`src/rtl/pipe_pkg.sv`:
```
// rtl/pipe_pkg.sv - shared pipeline constants: ALU codes, ALUOp encodings, ctrl bit indices
package pipe_pkg;

  localparam logic [2:0] ALU_ADD = 3'b010;
  localparam logic [2:0] ALU_MUL = 3'b100;
  localparam logic [2:0] ALU_SUB = 3'b110;
  localparam logic [2:0] ALU_AND = 3'b000;
  localparam logic [2:0] ALU_OR  = 3'b001;

  localparam logic [1:0] ALUOP_LDST  = 2'b00;
  localparam logic [1:0] ALUOP_BR    = 2'b01;
  localparam logic [1:0] ALUOP_RTYPE = 2'b10;
  localparam logic [1:0] ALUOP_ITYPE = 2'b11;

  // {funct7, funct3} patterns recognised for R-type
  localparam logic [9:0] FUNCT_ADD = 10'b0000000_000;
  localparam logic [9:0] FUNCT_SUB = 10'b0100000_000;
  localparam logic [9:0] FUNCT_MUL = 10'b0000001_000;
  localparam logic [9:0] FUNCT_AND = 10'b0000000_111;
  localparam logic [9:0] FUNCT_OR  = 10'b0000000_110;

  localparam int CTRL_W        = 4;
  localparam int CTRL_REGWRITE = 3;
  localparam int CTRL_MEMTOREG = 2;
  localparam int CTRL_MEMREAD  = 1;
  localparam int CTRL_MEMWRITE = 0;

endpackage

```
`src/rtl/alu_ctrl_dec.sv`:
```
// rtl/alu_ctrl_dec.sv - combinational ALUOp + funct to 3-bit ALU control decode
module alu_ctrl_dec
  import pipe_pkg::*;
(
  input  logic [1:0] aluop,
  input  logic [9:0] funct,
  output logic [2:0] alu_ctrl
);

  always_comb begin
    alu_ctrl = ALU_AND;
    case (aluop)
      ALUOP_LDST:  alu_ctrl = ALU_ADD;
      ALUOP_BR:    alu_ctrl = ALU_SUB;
      ALUOP_ITYPE: alu_ctrl = ALU_ADD;
      ALUOP_RTYPE: begin
        // unrecognised funct falls back to AND
        case (funct)
          FUNCT_ADD: alu_ctrl = ALU_ADD;
          FUNCT_SUB: alu_ctrl = ALU_SUB;
          FUNCT_MUL: alu_ctrl = ALU_MUL;
          FUNCT_AND: alu_ctrl = ALU_AND;
          FUNCT_OR:  alu_ctrl = ALU_OR;
          default:   alu_ctrl = ALU_AND;
        endcase
      end
      default: alu_ctrl = ALU_AND;
    endcase
  end

endmodule

```
`src/rtl/id_ex_stage.sv`:
```
// rtl/id_ex_stage.sv - ID/EX register with ALU control, operand forwarding and load-use stall
module id_ex_stage
  import pipe_pkg::*;
#(
  parameter int XLEN    = 32,
  parameter int RADDR_W = 5
) (
  input  logic               clk_i,
  input  logic               rst_i,
  input  logic               flush_i,
  input  logic               id_valid_i,
  input  logic [RADDR_W-1:0] id_rs1_i,
  input  logic [RADDR_W-1:0] id_rs2_i,
  input  logic [RADDR_W-1:0] id_rd_i,
  input  logic [XLEN-1:0]    id_rs1_data_i,
  input  logic [XLEN-1:0]    id_rs2_data_i,
  input  logic [XLEN-1:0]    id_imm_i,
  input  logic [1:0]         id_aluop_i,
  input  logic [9:0]         id_funct_i,
  input  logic               id_alusrc_i,
  input  logic [CTRL_W-1:0]  id_ctrl_i,
  input  logic [RADDR_W-1:0] exm_rd_i,
  input  logic               exm_we_i,
  input  logic [XLEN-1:0]    exm_data_i,
  input  logic [RADDR_W-1:0] mwb_rd_i,
  input  logic               mwb_we_i,
  input  logic [XLEN-1:0]    mwb_data_i,
  output logic               stall_o,
  output logic               valid_o,
  output logic [XLEN-1:0]    data1_o,
  output logic [XLEN-1:0]    data2_o,
  output logic [XLEN-1:0]    store_data_o,
  output logic [2:0]         ALUCtrl_o,
  output logic [RADDR_W-1:0] rd_o,
  output logic [CTRL_W-1:0]  ctrl_o
);

  logic               valid_q;
  logic [CTRL_W-1:0]  ctrl_q;
  logic [RADDR_W-1:0] rd_q;
  logic [RADDR_W-1:0] rs1_q;
  logic [RADDR_W-1:0] rs2_q;
  logic [XLEN-1:0]    rs1_data_q;
  logic [XLEN-1:0]    rs2_data_q;
  logic [XLEN-1:0]    imm_q;
  logic               alusrc_q;
  logic [2:0]         alu_ctrl_q;
  logic [2:0]         alu_ctrl_d;
  logic               bubble;
  logic [XLEN-1:0]    fwd_rs1;
  logic [XLEN-1:0]    fwd_rs2;

  alu_ctrl_dec u_alu_ctrl_dec (
    .aluop    (id_aluop_i),
    .funct    (id_funct_i),
    .alu_ctrl (alu_ctrl_d)
  );

  // Load in EX whose destination ID is about to read: hold ID/IF one cycle
  assign stall_o = id_valid_i && valid_q && ctrl_q[CTRL_MEMREAD] && (rd_q != '0) &&
                   ((rd_q == id_rs1_i) || (rd_q == id_rs2_i));

  assign bubble = stall_o || flush_i || !id_valid_i;

  always_ff @(posedge clk_i) begin
    if (rst_i) begin
      valid_q    <= 1'b0;
      ctrl_q     <= '0;
      rd_q       <= '0;
      rs1_q      <= '0;
      rs2_q      <= '0;
      rs1_data_q <= '0;
      rs2_data_q <= '0;
      imm_q      <= '0;
      alusrc_q   <= 1'b0;
      alu_ctrl_q <= ALU_AND;
    end else begin
      valid_q    <= !bubble;
      ctrl_q     <= bubble ? '0 : id_ctrl_i;
      rd_q       <= bubble ? '0 : id_rd_i;
      rs1_q      <= id_rs1_i;
      rs2_q      <= id_rs2_i;
      rs1_data_q <= id_rs1_data_i;
      rs2_data_q <= id_rs2_data_i;
      imm_q      <= id_imm_i;
      alusrc_q   <= id_alusrc_i;
      alu_ctrl_q <= alu_ctrl_d;
    end
  end

  // Youngest producer wins; x0 is hard-wired and never forwarded
  always_comb begin
    fwd_rs1 = rs1_data_q;
    if (exm_we_i && (exm_rd_i != '0) && (exm_rd_i == rs1_q)) begin
      fwd_rs1 = exm_data_i;
    end else if (mwb_we_i && (mwb_rd_i != '0) && (mwb_rd_i == rs1_q)) begin
      fwd_rs1 = mwb_data_i;
    end
  end

  always_comb begin
    fwd_rs2 = rs2_data_q;
    if (exm_we_i && (exm_rd_i != '0) && (exm_rd_i == rs2_q)) begin
      fwd_rs2 = exm_data_i;
    end else if (mwb_we_i && (mwb_rd_i != '0) && (mwb_rd_i == rs2_q)) begin
      fwd_rs2 = mwb_data_i;
    end
  end

  assign data1_o      = fwd_rs1;
  assign data2_o      = alusrc_q ? imm_q : fwd_rs2;
  assign store_data_o = fwd_rs2;
  assign ALUCtrl_o    = alu_ctrl_q;
  assign valid_o      = valid_q;
  assign rd_o         = rd_q;
  assign ctrl_o       = ctrl_q;

endmodule

```
`config.mk`:
```
export PLATFORM = ihp-sg13g2
export DESIGN_NAME = id_ex_stage
export DESIGN_NICKNAME = d
export VERILOG_FILES = /design/src/rtl/pipe_pkg.sv /design/src/rtl/alu_ctrl_dec.sv /design/src/rtl/id_ex_stage.sv
export SDC_FILE = /design/constraint.sdc
export NUM_CORES = 1
export LEC_CHECK = 0
export BUFFER_PORTS_ARGS = -buffer_cell sg13g2_buf_4
export CORE_AREA = 18 18 171 174
export DETAILED_ROUTE_END_ITERATION = 10
export DIE_AREA = 0 0 189 192
export GPL_TIMING_DRIVEN = 0
export PLACE_DENSITY = 0.84
export SLEW_MARGIN = 30
export SYNTH_ARGS = -nofsm -noshare
export SYNTH_HDL_FRONTEND = slang
export SYNTH_SLANG_ARGS = --single-unit
```
`constraint.sdc`:
```
create_clock -name clk_i -period 1.9 [get_ports clk_i]
set_input_delay 0 -clock clk_i [delete_from_list [all_inputs] [get_ports clk_i]]
set_output_delay 0 -clock clk_i [all_outputs]
set_load 0.02 [all_outputs]
```
==> results of run 1 <==
-- area by class of cell --
| type | count | area, sq um | area share, % |
|---|---|---|---|
| buffer | 54 | 597 | 2.76 |
| clock inverter | 8 | 43.5 | 0.202 |
| tie | 120 | 871 | 4.03 |
| multi-input combinational | 444 | 5050 | 23.4 |
| inverter | 49 | 267 | 1.23 |
| timing repair buffer | 507 | 7390 | 34.2 |
| clock buffer | 49 | 1500 | 6.96 |
| sequential | 120 | 5880 | 27.2 |
-- through the flow --
step | setup TNS [ps] | setup slack, ps | cells | area (sq um) | power (mW)
6_report | -1200 | -72.8 | 1351 | 21600 | 8.48
5_1_grt | -5930 | -166 | 1351 | 21600 | 8.65
4_1_cts | 0 | 0.664 | 1343 | 21200 | 8.25
3_5_place_dp | 0 | 20.3 | 1152 | 17500 | 4.58
3_3_place_gp | 0 | 533 | 1105 | 17100 | 4.54
2_1_floorplan | 0 | 779 | 789 | 12500 | 4.01
-- kinds of logic (layout without fill, tap and decap cells) --
family / after synthesis / after routing / synth area share [%]
flops: 120 / 120 / 50.3
buf+inv: 105 / 667 / 6.76
xor+xnor: 29 / 29 / 3.60
mux: 64 / 64 / 9.94
compound gates: 134 / 134 / 12.0
other cells: 1 / 120 / 0.0621
simple gates: 217 / 217 / 17.3
-- flip-flops by register name, summed over array words and instances, names as in the netlist --
register    flops
rs1_data_q     32
rs2_data_q     32
rd_o            5
rs1_q           5
alusrc_q        1
ALUCtrl_o       3
rs2_q           5
imm_q          32
valid_o         1
ctrl_o          4
-- worst paths after layout --
kind,start,to,slack [ps],cells after the start
worst min-delay path,rst_i,rs1_data_q[1],120,4
worst min register to register,ctrl_o[1],valid_o,930,5
worst max-delay path,rs1_q[1],data1_o[17],-70,9
worst max register to register,rd_o[3],ctrl_o[3],20,8
-- per-layer routing --
layer	vias up	wire length (microns)
Metal2	4111	25700
Metal1	3619	-
Metal5	-	61
Metal3	676	18800
Metal4	14	5850
-- repair_timing --
| item | in CTS | in global routing |
|---|---|---|
| pin swaps | 6 | 24 |
| resized for setup | 16 | 60 |
| endpoints found under the setup margin | 56 | 81 |
| setup buffers | 5 | 10 |
| hold buffers | 129 | 0 |
| endpoints found under the hold margin | 120 | 0 |
-- worst min-delay path, delay by kind of cell --
family	cells	cell delay (ps)
simple gates	1	50
buf+inv	3	400
-- synthesized netlist by cell type --
library cell	number
a21oi_1	33
buf_4	4
o21ai_1	65
xor2_1	18
xnor2_1	11
nor3_1	6
buf_8	3
or3_1	1
inv_1	49
nand3_1	1
a221oi_1	34
and2_1	3
nor2b_1	109
nand4_1	5
nor4_1	6
dfrbpq_1	120
nand2_1	33
nor2_1	17
nand2b_1	4
buf_1	28
a22oi_1	2
mux2_1	64
and3_1	32
tiehi	1
buf_2	21
-- power by group --
part | total [mW] | switching (mW) | internal, mW
clock network | 3.61 | 1.11 | 2.51
registers | 3.57 | 0.0347 | 3.54
logic | 1.30 | 0.584 | 0.712
total | 8.48 | 1.72 | 6.76
-- placed cells by master (no fill, tap or decap), types with 34 or more instances in the layout --
master	Yosys	final
a221oi_1	34	34
buf_1	28	55
buf_4	4	333
buf_8	3	50
dfrbpq_1	120	117
dlygate4sd3_1	0	129
inv_1	49	57
mux2_1	64	64
nor2b_1	109	109
o21ai_1	65	65
tiehi	1	120
==> impl_metrics.tcl, run 1 <==
set metrics [dict create \
    outcome "complete, but fails checks" \
    violations "max-fanout violations, negative setup slack" \
    drive_gt1_share_pct 32.2 \
    use_metal2_pct 46.3 \
    cts_buffers 49 \
    clk_pin_slew_ps 20 \
    ys_top_cells_by_area "dfrbpq_1, mux2_1, nor2b_1" \
    vias 8420 \
    report.final.hold_viol_count 0 \
    area_growth_pct 85.0 \
    numClockSinks 120 \
    drv_fanout 1 \
    dieArea_sq_mm 0.0363 \
    path_cells "xnor2_1, nand3_1, nor4_2, and2_1, buf_4, buf_4, buf_4, mux2_1, buf_4" \
    vias_per_cell 6.23 \
    cts.root.buffer_cell "buf_8" \
    portBuffers 316 \
    crit_top_cell "buf_4" \
    drt_iter0_markers 1078 \
    fillerInstances 567 \
    holdWs_ps 118 \
    initial_core_util_pct 49.4 \
    min_period_over_period_pct 104 \
    dieHeight_microns 192 \
    cp-end-kind "output port" \
    slew_headroom_pct 87.7 \
    startpoint_type "flop" \
    setup-violations-final 25 \
    ir_worst_vdd_uv 4700 \
    grt-ovfl-total 0 \
    avgSynthCellArea_sq_um 17.4 \
    yosysTopAreaCellShare_pct 50.3 \
    grt_use_metal4_pct 3.31 \
    track_usage_pct 17.0 \
    cp_num_buf_inv 4 \
    drc 0 \
    cts_max_level 5 \
    leakagePower_nw 416 \
    arrival_ps 1970 \
    hpwl_mm 29.6 \
    wl_per_cell_microns 37.3 \
    use_metal3_pct 22.1 \
    min_path_type "input port to flop" \
    synth.distinct_cells 25 \
    yosys_warnings 1 \
    grt_pass1_vias 7951 \
    core.rowCount 41 \
    yosysSeqAreaShare_pct 50.3 \
    grt_pass1_wl_mm 66.9 \
    pin_count 318 \
    grt_max_degree 17 \
    grt_setup_unrepaired "true" \
    cpPeakStageDelay_ps 230 \
    antenna_cells 0 \
    worst_slack_ps -72.8 \
    worst_pin_slew_ps 309 \
    antenna_found_initial 0 \
    grt.busiest_layer "Metal2" \
    max_cap_viol_count 0 \
    ys_ff_latch 120 \
    finalWirelength_mm 50.4 \
    syn_area_sq_mm 0.0117 \
    tapCellCount 0 \
    power_density_mw_per_mm2 393 \
    firstDrtPassIters 5 \
    cts_tree "built" \
    synth.largest_area_cell "dfrbpq_1" \
    slowest_stage "nor4_2" \
    utilization_pct 91.3 \
    path_max_fanout 8 \
    layout.nets 1553 \
    gp_congestion 0.597 \
    die-width_microns 189 \
    ant_nets 0 \
    worst_ep_required_time_ps 1900 \
    crit_family "simple AND/OR/NAND/NOR gates" \
    max_clock_freq_mhz 507 \
    worstSetupPathType "flop to output port" \
    finalMaxSlewViolations 0 \
    core-area_sq_mm 0.0237 \
    finClkSkew_ps 3.36 \
    period_needed_ps 1970 \
    clk_path_buf_depth 3 \
    clk_latency_ps 370 \
    syn_inst 670 \
]
Note: power is estimated with default switching activity, not from simulation.
==> inputs of run 2 (changes only) <==
- CORE_AREA: 18 18 171 174 -> 18 18 174 177
- DIE_AREA: 0 0 189 192 -> 0 0 192 195
- PLACE_DENSITY: 0.84 -> 0.82
- SYNTH_HIERARCHICAL: unset -> 1
- clock period: 1.9 -> 1.82 ns (I/O delays scaled with it)
==> run 2 against run 1 <==
The run still ends with max-fanout violations, negative setup slack unresolved. Combinational power up 4%. Core utilization up 0.063 points. Power up 4.0%. Clock skew down 1.3 ps. Clock power up 4%. Wire length up 0.94%. Sequential cell count unchanged. Critical path type unchanged. Largest power group unchanged.
==> impl_metrics.tcl, run 2 <==
set metrics [dict create \
    outcome "complete, but fails checks" \
    violations "max-fanout violations, negative setup slack" \
    finalWirelength_mm 50.9 \
    yosys_warnings 4 \
    report.final.hold_viol_count 0 \
    period_needed_ps 1850 \
    gp_congestion 0.596 \
    die-width_microns 192 \
    tapCellCount 0 \
    startpoint_type "flop" \
    yosysSeqAreaShare_pct 49.4 \
    synth-compound-area-share_pct 11.6 \
    cts.root.buffer_cell "buf_8" \
    max_clock_freq_mhz 542 \
    p_sw_share_pct 20.0 \
    ys_top_cells_by_area "dfrbpq_1, mux2_1, nor2b_1" \
    placed_area_sq_mm 0.0177 \
    setup-violations-final 2 \
    cp_num_buf_inv 5 \
    crit_family "buffers and inverters" \
    seq_area_sq_mm 0.00588 \
    grt_use_metal4_pct 1.38 \
    reg_top3 "imm_q (32), rs1_data_q (32), rs2_data_q (32)" \
    slowest_stage "buf_1" \
    worst_pin_slew_ps 283 \
    drive_gt1_share_pct 32.6 \
    avgSynthCellArea_sq_um 17.8 \
    synth.largest_area_cell "dfrbpq_1" \
    yosysTopAreaCellShare_pct 49.4 \
    utilization_pct 91.4 \
    ys.flop_type "dfrbpq_1" \
    grt_max_degree 17 \
    grt_pass1_wl_mm 66.6 \
    yosys-top-cells-count "dfrbpq_1, nor2b_1, o21ai_1, mux2_1, inv_1" \
    ys_ff_latch 120 \
    worst_ep_required_time_ps 1820 \
    firstDrtPassIters 5 \
    dieHeight_microns 195 \
    arrival_ps 1850 \
    path_max_fanout 8 \
    portBuffers 315 \
    vias_per_cell 6.13 \
    finalMaxSlewViolations 0 \
    worstSetupPathType "flop to output port" \
    fin_cells 1356 \
    clkPwrFrac_pct 42.4 \
    finClkSkew_ps 2.04 \
    final_common_cell "buf_4" \
    synth_most_common_cell "dfrbpq_1" \
    cts_buffers 49 \
    p_int_mw 7.06 \
    p_total_mw 8.82 \
    grt_pass1_vias 7983 \
    dpl.cell_count 1151 \
    min_period_over_period_pct 101 \
    synth-simple-area-share_pct 18.0 \
    ant_nets 0 \
    core.rowCount 41 \
    grt_setup_unrepaired "true" \
    final_cell_mix "buf_4, dlygate4sd3_1, tiehi, dfrbpq_1, nor2b_1" \
    core-area_sq_mm 0.0241 \
    clk_pin_slew_ps 30 \
    max_cap_viol_count 0 \
    multiInputGateArea_sq_mm 0.00519 \
    vias 8309 \
    drt_iter0_markers 840 \
    p_comb_share_pct 15.4 \
    grt-ovfl-total 0 \
    worst_slack_ps -25.9 \
    cpPeakStageDelay_ps 250 \
    synth.distinct_cells 33 \
    path_cells "xnor2_1, buf_2, buf_1, buf_1, and3_1, a221oi_1, buf_2, o21ai_1, buf_4" \
    cts_tree "built" \
    dieArea_sq_mm 0.0374 \
    use_metal3_pct 23.3 \
    syn_area_sq_mm 0.0119 \
    grt.busiest_layer "Metal2" \
    muxShareOfSynthArea_pct 9.78 \
    syn_inst 670 \
    drc 0 \
    power_switching_mw 1.76 \
    clk_latency_ps 370 \
    cts_max_level 5 \
    use_metal2_pct 42.2 \
    cp-end-kind "output port" \
    antenna_found_initial 0 \
    antenna_cells 0 \
    clk_path_buf_depth 3 \
    p_seq_share_pct 42.3 \
    numClockSinks 120 \
    ir_worst_vdd_uv 19100 \
    layout.nets 1558 \
    track_usage_pct 16.2 \
    power_density_mw_per_mm2 400 \
    leakagePower_nw 429 \
    slew_headroom_pct 88.7 \
    area_growth_pct 85.0 \
    min_path_type "input port to flop" \
    holdWs_ps 50.2 \
    drv_fanout 1 \
    fillerInstances 578 \
    hpwl_mm 30.7 \
    synthXorXnorAreaFrac_pct 3.78 \
    pin_count 318 \
    finalInstanceArea_sq_mm 0.0220 \
    initial_core_util_pct 49.4 \
    wl_per_cell_microns 37.5 \
    synth_comb_area_leader "simple AND/OR/NAND/NOR gates" \
]
run 2: changes by cell type after synthesis, sizes merged, moves of 3 or more:
| cell | change |
|---|---|
| buf | -3 |
| nand3b | +3 |
| nand2 | +5 |
| nor2 | -3 |
| nor2b | +4 |
run 2: final cells by class:
class	count	area share, %
buffer	53	3.51
clock buffer	49	6.83
clock inverter	8	0.198
inverter	47	1.16
multi-input combinational	449	23.6
sequential	120	26.7
tie	120	3.95
timing repair buffer	510	34.1
run 2: cell families (layout without fill, tap and decap cells):
kind of cell / Yosys count / count (layout)
xor gates and xnor gates: 31 / 31
AOI/OAI and AO/OA: 132 / 132
muxes: 64 / 64
other: 1 / 120
DFF: 120 / 120
and+or+nand+nor: 222 / 222
buffers and inverters: 100 / 667
run 2: worst paths after layout:
kind,from,to,slack [ps],cells after the start
max,rs2_q[2],data2_o[20],-30,9
min,rst_i,rs1_data_q[30],50,4
max reg2reg,rd_o[0],ctrl_o[3],420,7
min reg2reg,ctrl_o[1],valid_o,580,4
run 2: timing repair:
action / CTS / global route
pin swaps: 10 / 45
hold buffers: 129 / 0
hold endpoints to repair: 120 / 0
resized for setup: 17 / 71
setup buffers: 4 / 17
endpoints found under the setup margin: 79 / 79
run 2: metal layers:
layer	share of wire, %	wire, microns
Metal2	51	26100
Metal3	39	19800
Metal4	9.5	4850
Metal5	0.17	85
run 2: tightest hold or removal path: stages:
cell and delay, ps:
buf_1 80, buf_1 130, buf_1 130, nor2b_1 50
run 2: power groups by stage:
| stage | clock, mW | sequential [mW] | combinational, mW |
|---|---|---|---|
| finish | 3.74 | 3.73 | 1.35 |
| global route | 3.84 | 3.74 | 1.42 |
| CTS | 3.67 | 3.72 | 1.23 |
| detailed placement | 0 | 3.75 | 1.03 |
| global placement | 0 | 3.74 | 0.993 |
| floorplan | 0 | 3.74 | 0.447 |
run 2: stage by stage:
stage          setup TNS [ps]  setup slack (ps)
3_5_place_dp             -759             -56.3
4_1_cts                     0              1.77
6_report                -45.8             -25.9
3_3_place_gp                0               460
5_1_grt                 -2290              -166
2_1_floorplan               0               729
==> inputs of run 3 (changes only) <==
- ABC_AREA: unset -> 1
- CTS_CLUSTER_SIZE: unset -> 7
==> run 3 against run 2 <==
The flow finishes with violations (max-fanout violations). Global-route usage about the same. Critical path depth rose by 3. Combinational power is 5% lower. Critical path type unchanged. Non-clock buffer count is 11 lower. Wire length down 7.3%. Sequential power is essentially flat. Critical endpoint is now data2_o[4]. Synthesized area is essentially flat. Clock power hardly changed. Maximum frequency rose by 4.7%.
==> impl_metrics.tcl, run 3 <==
set metrics [dict create \
    cp_num_buf_inv 4 \
    worstSetupPathType "flop to output port" \
    ys_top_cells_by_area "dfrbpq_1, nor2b_1, nand2_1" \
    tapCellCount 0 \
    path_cells "xor2_1, nor2_1, nor2b_2, buf_8, nand2_2, buf_8, buf_4, nand2_2, nand3_1, nand3_1, nand2_1, buf_4" \
    clk_latency_ps 370 \
    yosysSeqAreaShare_pct 49.4 \
    outcome "complete, but fails checks" \
    numClockSinks 120 \
    worst_pin_slew_ps 249 \
    initial_core_util_pct 49.4 \
    grt_pass1_vias 8134 \
    critPathLaunch "rs2_q[4]" \
    pin_count 318 \
    cpPeakStageDelay_ps 190 \
    slowest_stage "dfrbpq_1" \
    dieHeight_microns 195 \
    startpoint_type "flop" \
    worst_slack_ps 57.5 \
    portBuffers 316 \
    firstDrtPassIters 4 \
    hpwl_mm 30.6 \
    vias 8214 \
    drc 0 \
    cp-end-kind "output port" \
    holdWs_ps 105 \
    yosys-top-cells-count "nor2b_1, nand2_1, dfrbpq_1, nand3_1, nor2_1" \
    arrival_ps 1760 \
    max_cap_viol_count 0 \
    ant_nets 0 \
    cts_tree "built" \
    reg_top3 "imm_q (32), rs1_data_q (32), rs2_data_q (32)" \
    fillerInstances 615 \
    layout.nets 1676 \
    syn_inst 798 \
    ys.flop_type "dfrbpq_1" \
    final_cell_mix "buf_4, nor2b_1, nand2_1, dlygate4sd3_1, tiehi" \
    finalWirelength_mm 47.2 \
    use_metal3_pct 23.2 \
    vias_per_cell 5.57 \
    finClkSkew_ps 4.33 \
    syn_area_sq_mm 0.0119 \
    dieArea_sq_mm 0.0374 \
    power_density_mw_per_mm2 402 \
    clk_pin_slew_ps 30 \
    leakagePower_nw 433 \
    crit_family "simple AND/OR/NAND/NOR gates" \
    drv_fanout 1 \
    core-area_sq_mm 0.0241 \
    area_growth_pct 83.1 \
    hold_start "rst_i" \
    period_needed_ps 1760 \
    slew_headroom_pct 90.1 \
    synth-simple-area-share_pct 37.3 \
    grt-ovfl-total 0 \
    report.final.hold_viol_count 0 \
    synth.distinct_cells 26 \
    grt.busiest_layer "Metal2" \
    synth.largest_area_cell "dfrbpq_1" \
    synth-compound-area-share_pct 3.22 \
    setup-violations-final 0 \
    final_common_cell "buf_4" \
    drt_iter0_markers 570 \
    cts_buffers 49 \
    min_period_over_period_pct 96.8 \
    grt_use_metal4_pct 0.918 \
    wl_per_cell_microns 32.0 \
    yosysTopAreaCellShare_pct 49.4 \
    antenna_cells 0 \
    placed_area_sq_mm 0.0177 \
    max_clock_freq_mhz 567 \
    cts_max_level 5 \
    utilization_pct 90.4 \
    r2r-start "rd_o[1]" \
    ys_ff_latch 120 \
    finalMaxSlewViolations 0 \
    worst_ep_required_time_ps 1820 \
    drive_gt1_share_pct 32.1 \
    synth_most_common_cell "nor2b_1" \
    clk_path_buf_depth 3 \
    violations "max-fanout violations" \
    finalInstanceArea_sq_mm 0.0218 \
    grt_setup_unrepaired "true" \
    muxShareOfSynthArea_pct 0 \
    yosys_warnings 4 \
    grt_pass1_wl_mm 66.7 \
    use_metal2_pct 42.7 \
    synthXorXnorAreaFrac_pct 3.78 \
    avgSynthCellArea_sq_um 14.9 \
    min_path_type "input port to flop" \
    grt_max_degree 17 \
    antenna_found_initial 0 \
    cts.root.buffer_cell "buf_8" \
    dpl_worst_slack_ps 269 \
    gp_congestion 0.606 \
    die-width_microns 192 \
    path_max_fanout 8 \
    ir_worst_vdd_uv 6570 \
    synth_comb_area_leader "simple AND/OR/NAND/NOR gates" \
    core.rowCount 41 \
    track_usage_pct 16.2 \
]
-- run 3: cell count changes after synthesis, moves of 31 or more --
cell | before | now
and3_1 | 32 | 0
a22oi_1 | 1 | 32
a221oi_1 | 33 | 0
nand2_1 | 37 | 142
nand3_1 | 1 | 101
nor2b_1 | 112 | 155
and2_1 | 1 | 32
nand2_2 | 1 | 32
mux2_1 | 62 | 0
o21ai_1 | 66 | 1
-- run 3: cells by family (layout without fill, tap and decap cells) --
family | Yosys count | count (layout)
simple gates | 517 | 517
flops | 120 | 120
buf+inv | 93 | 650
compound gates | 36 | 36
xor+xnor | 31 | 31
other cells | 1 | 120
-- run 3: final cells by class --
| class | instances | area, sq um | share of cell area [%] |
|---|---|---|---|
| Buffer | 50 | 475 | 2.18 |
| Clock buffer | 49 | 1500 | 6.90 |
| Clock inverter | 8 | 43.5 | 0.200 |
| Inverter | 41 | 236 | 1.08 |
| Multi-Input combinational cell | 584 | 5320 | 24.4 |
| Sequential cell | 120 | 5890 | 27.0 |
| Tie cell | 120 | 871 | 4.00 |
| Timing Repair Buffer | 502 | 7450 | 34.2 |
-- run 3: worst register-to-register path: stages, from the launching register on --
cell and delay (ps):
dfrbpq_1 230, xor2_1 140, nor2_1 130, nand4_1 130, o21ai_1 90, nand2_1 110, nand2_1 70, buf_1 140
nor2b_1 70, dlygate4sd3_1 390
-- run 3: worst paths after layout --
kind                                   end  slack [ps]  cells past startpoint
worst min-delay path             imm_q[19]         100                      4
worst min register to register     valid_o         700                      6
worst max register to register   ctrl_o[3]         200                      9
worst max-delay path            data2_o[4]          60                     12
-- run 3: per-layer routing --
| metal | wire [microns] | vias to the layer above | part of all wire [%] |
|---|---|---|---|
| Metal3 | 18900 | 471 | 40 |
| Metal4 | 3320 | 2 | 7.0 |
| Metal5 | 20 | - | 0.042 |
| Metal2 | 25000 | 3895 | 53 |
| Metal1 | - | 3846 | - |
-- run 3: through the flow --
stage,power (mW),std cells,TNS [ps]
final,8.75,1474,0
after global routing,8.94,1474,-160
after CTS,8.60,1469,0
after detailed placement,4.76,1281,0
after global placement,4.72,1233,0
after floorplan,4.18,917,0
-- run 3: where the power goes --
| part | internal [mW] | switching [mW] |
|---|---|---|
| combinational | 0.728 | 0.552 |
| clock | 2.62 | 1.12 |
| sequential | 3.70 | 0.0350 |
-- run 3: timing repair --
action / CTS / global route
pin swaps: 0 / 10
setup endpoints to repair: 29 / 84
setup buffers: 0 / 7
endpoints found under the hold margin: 120 / 0
hold buffers: 131 / 0
resized for setup: 10 / 69
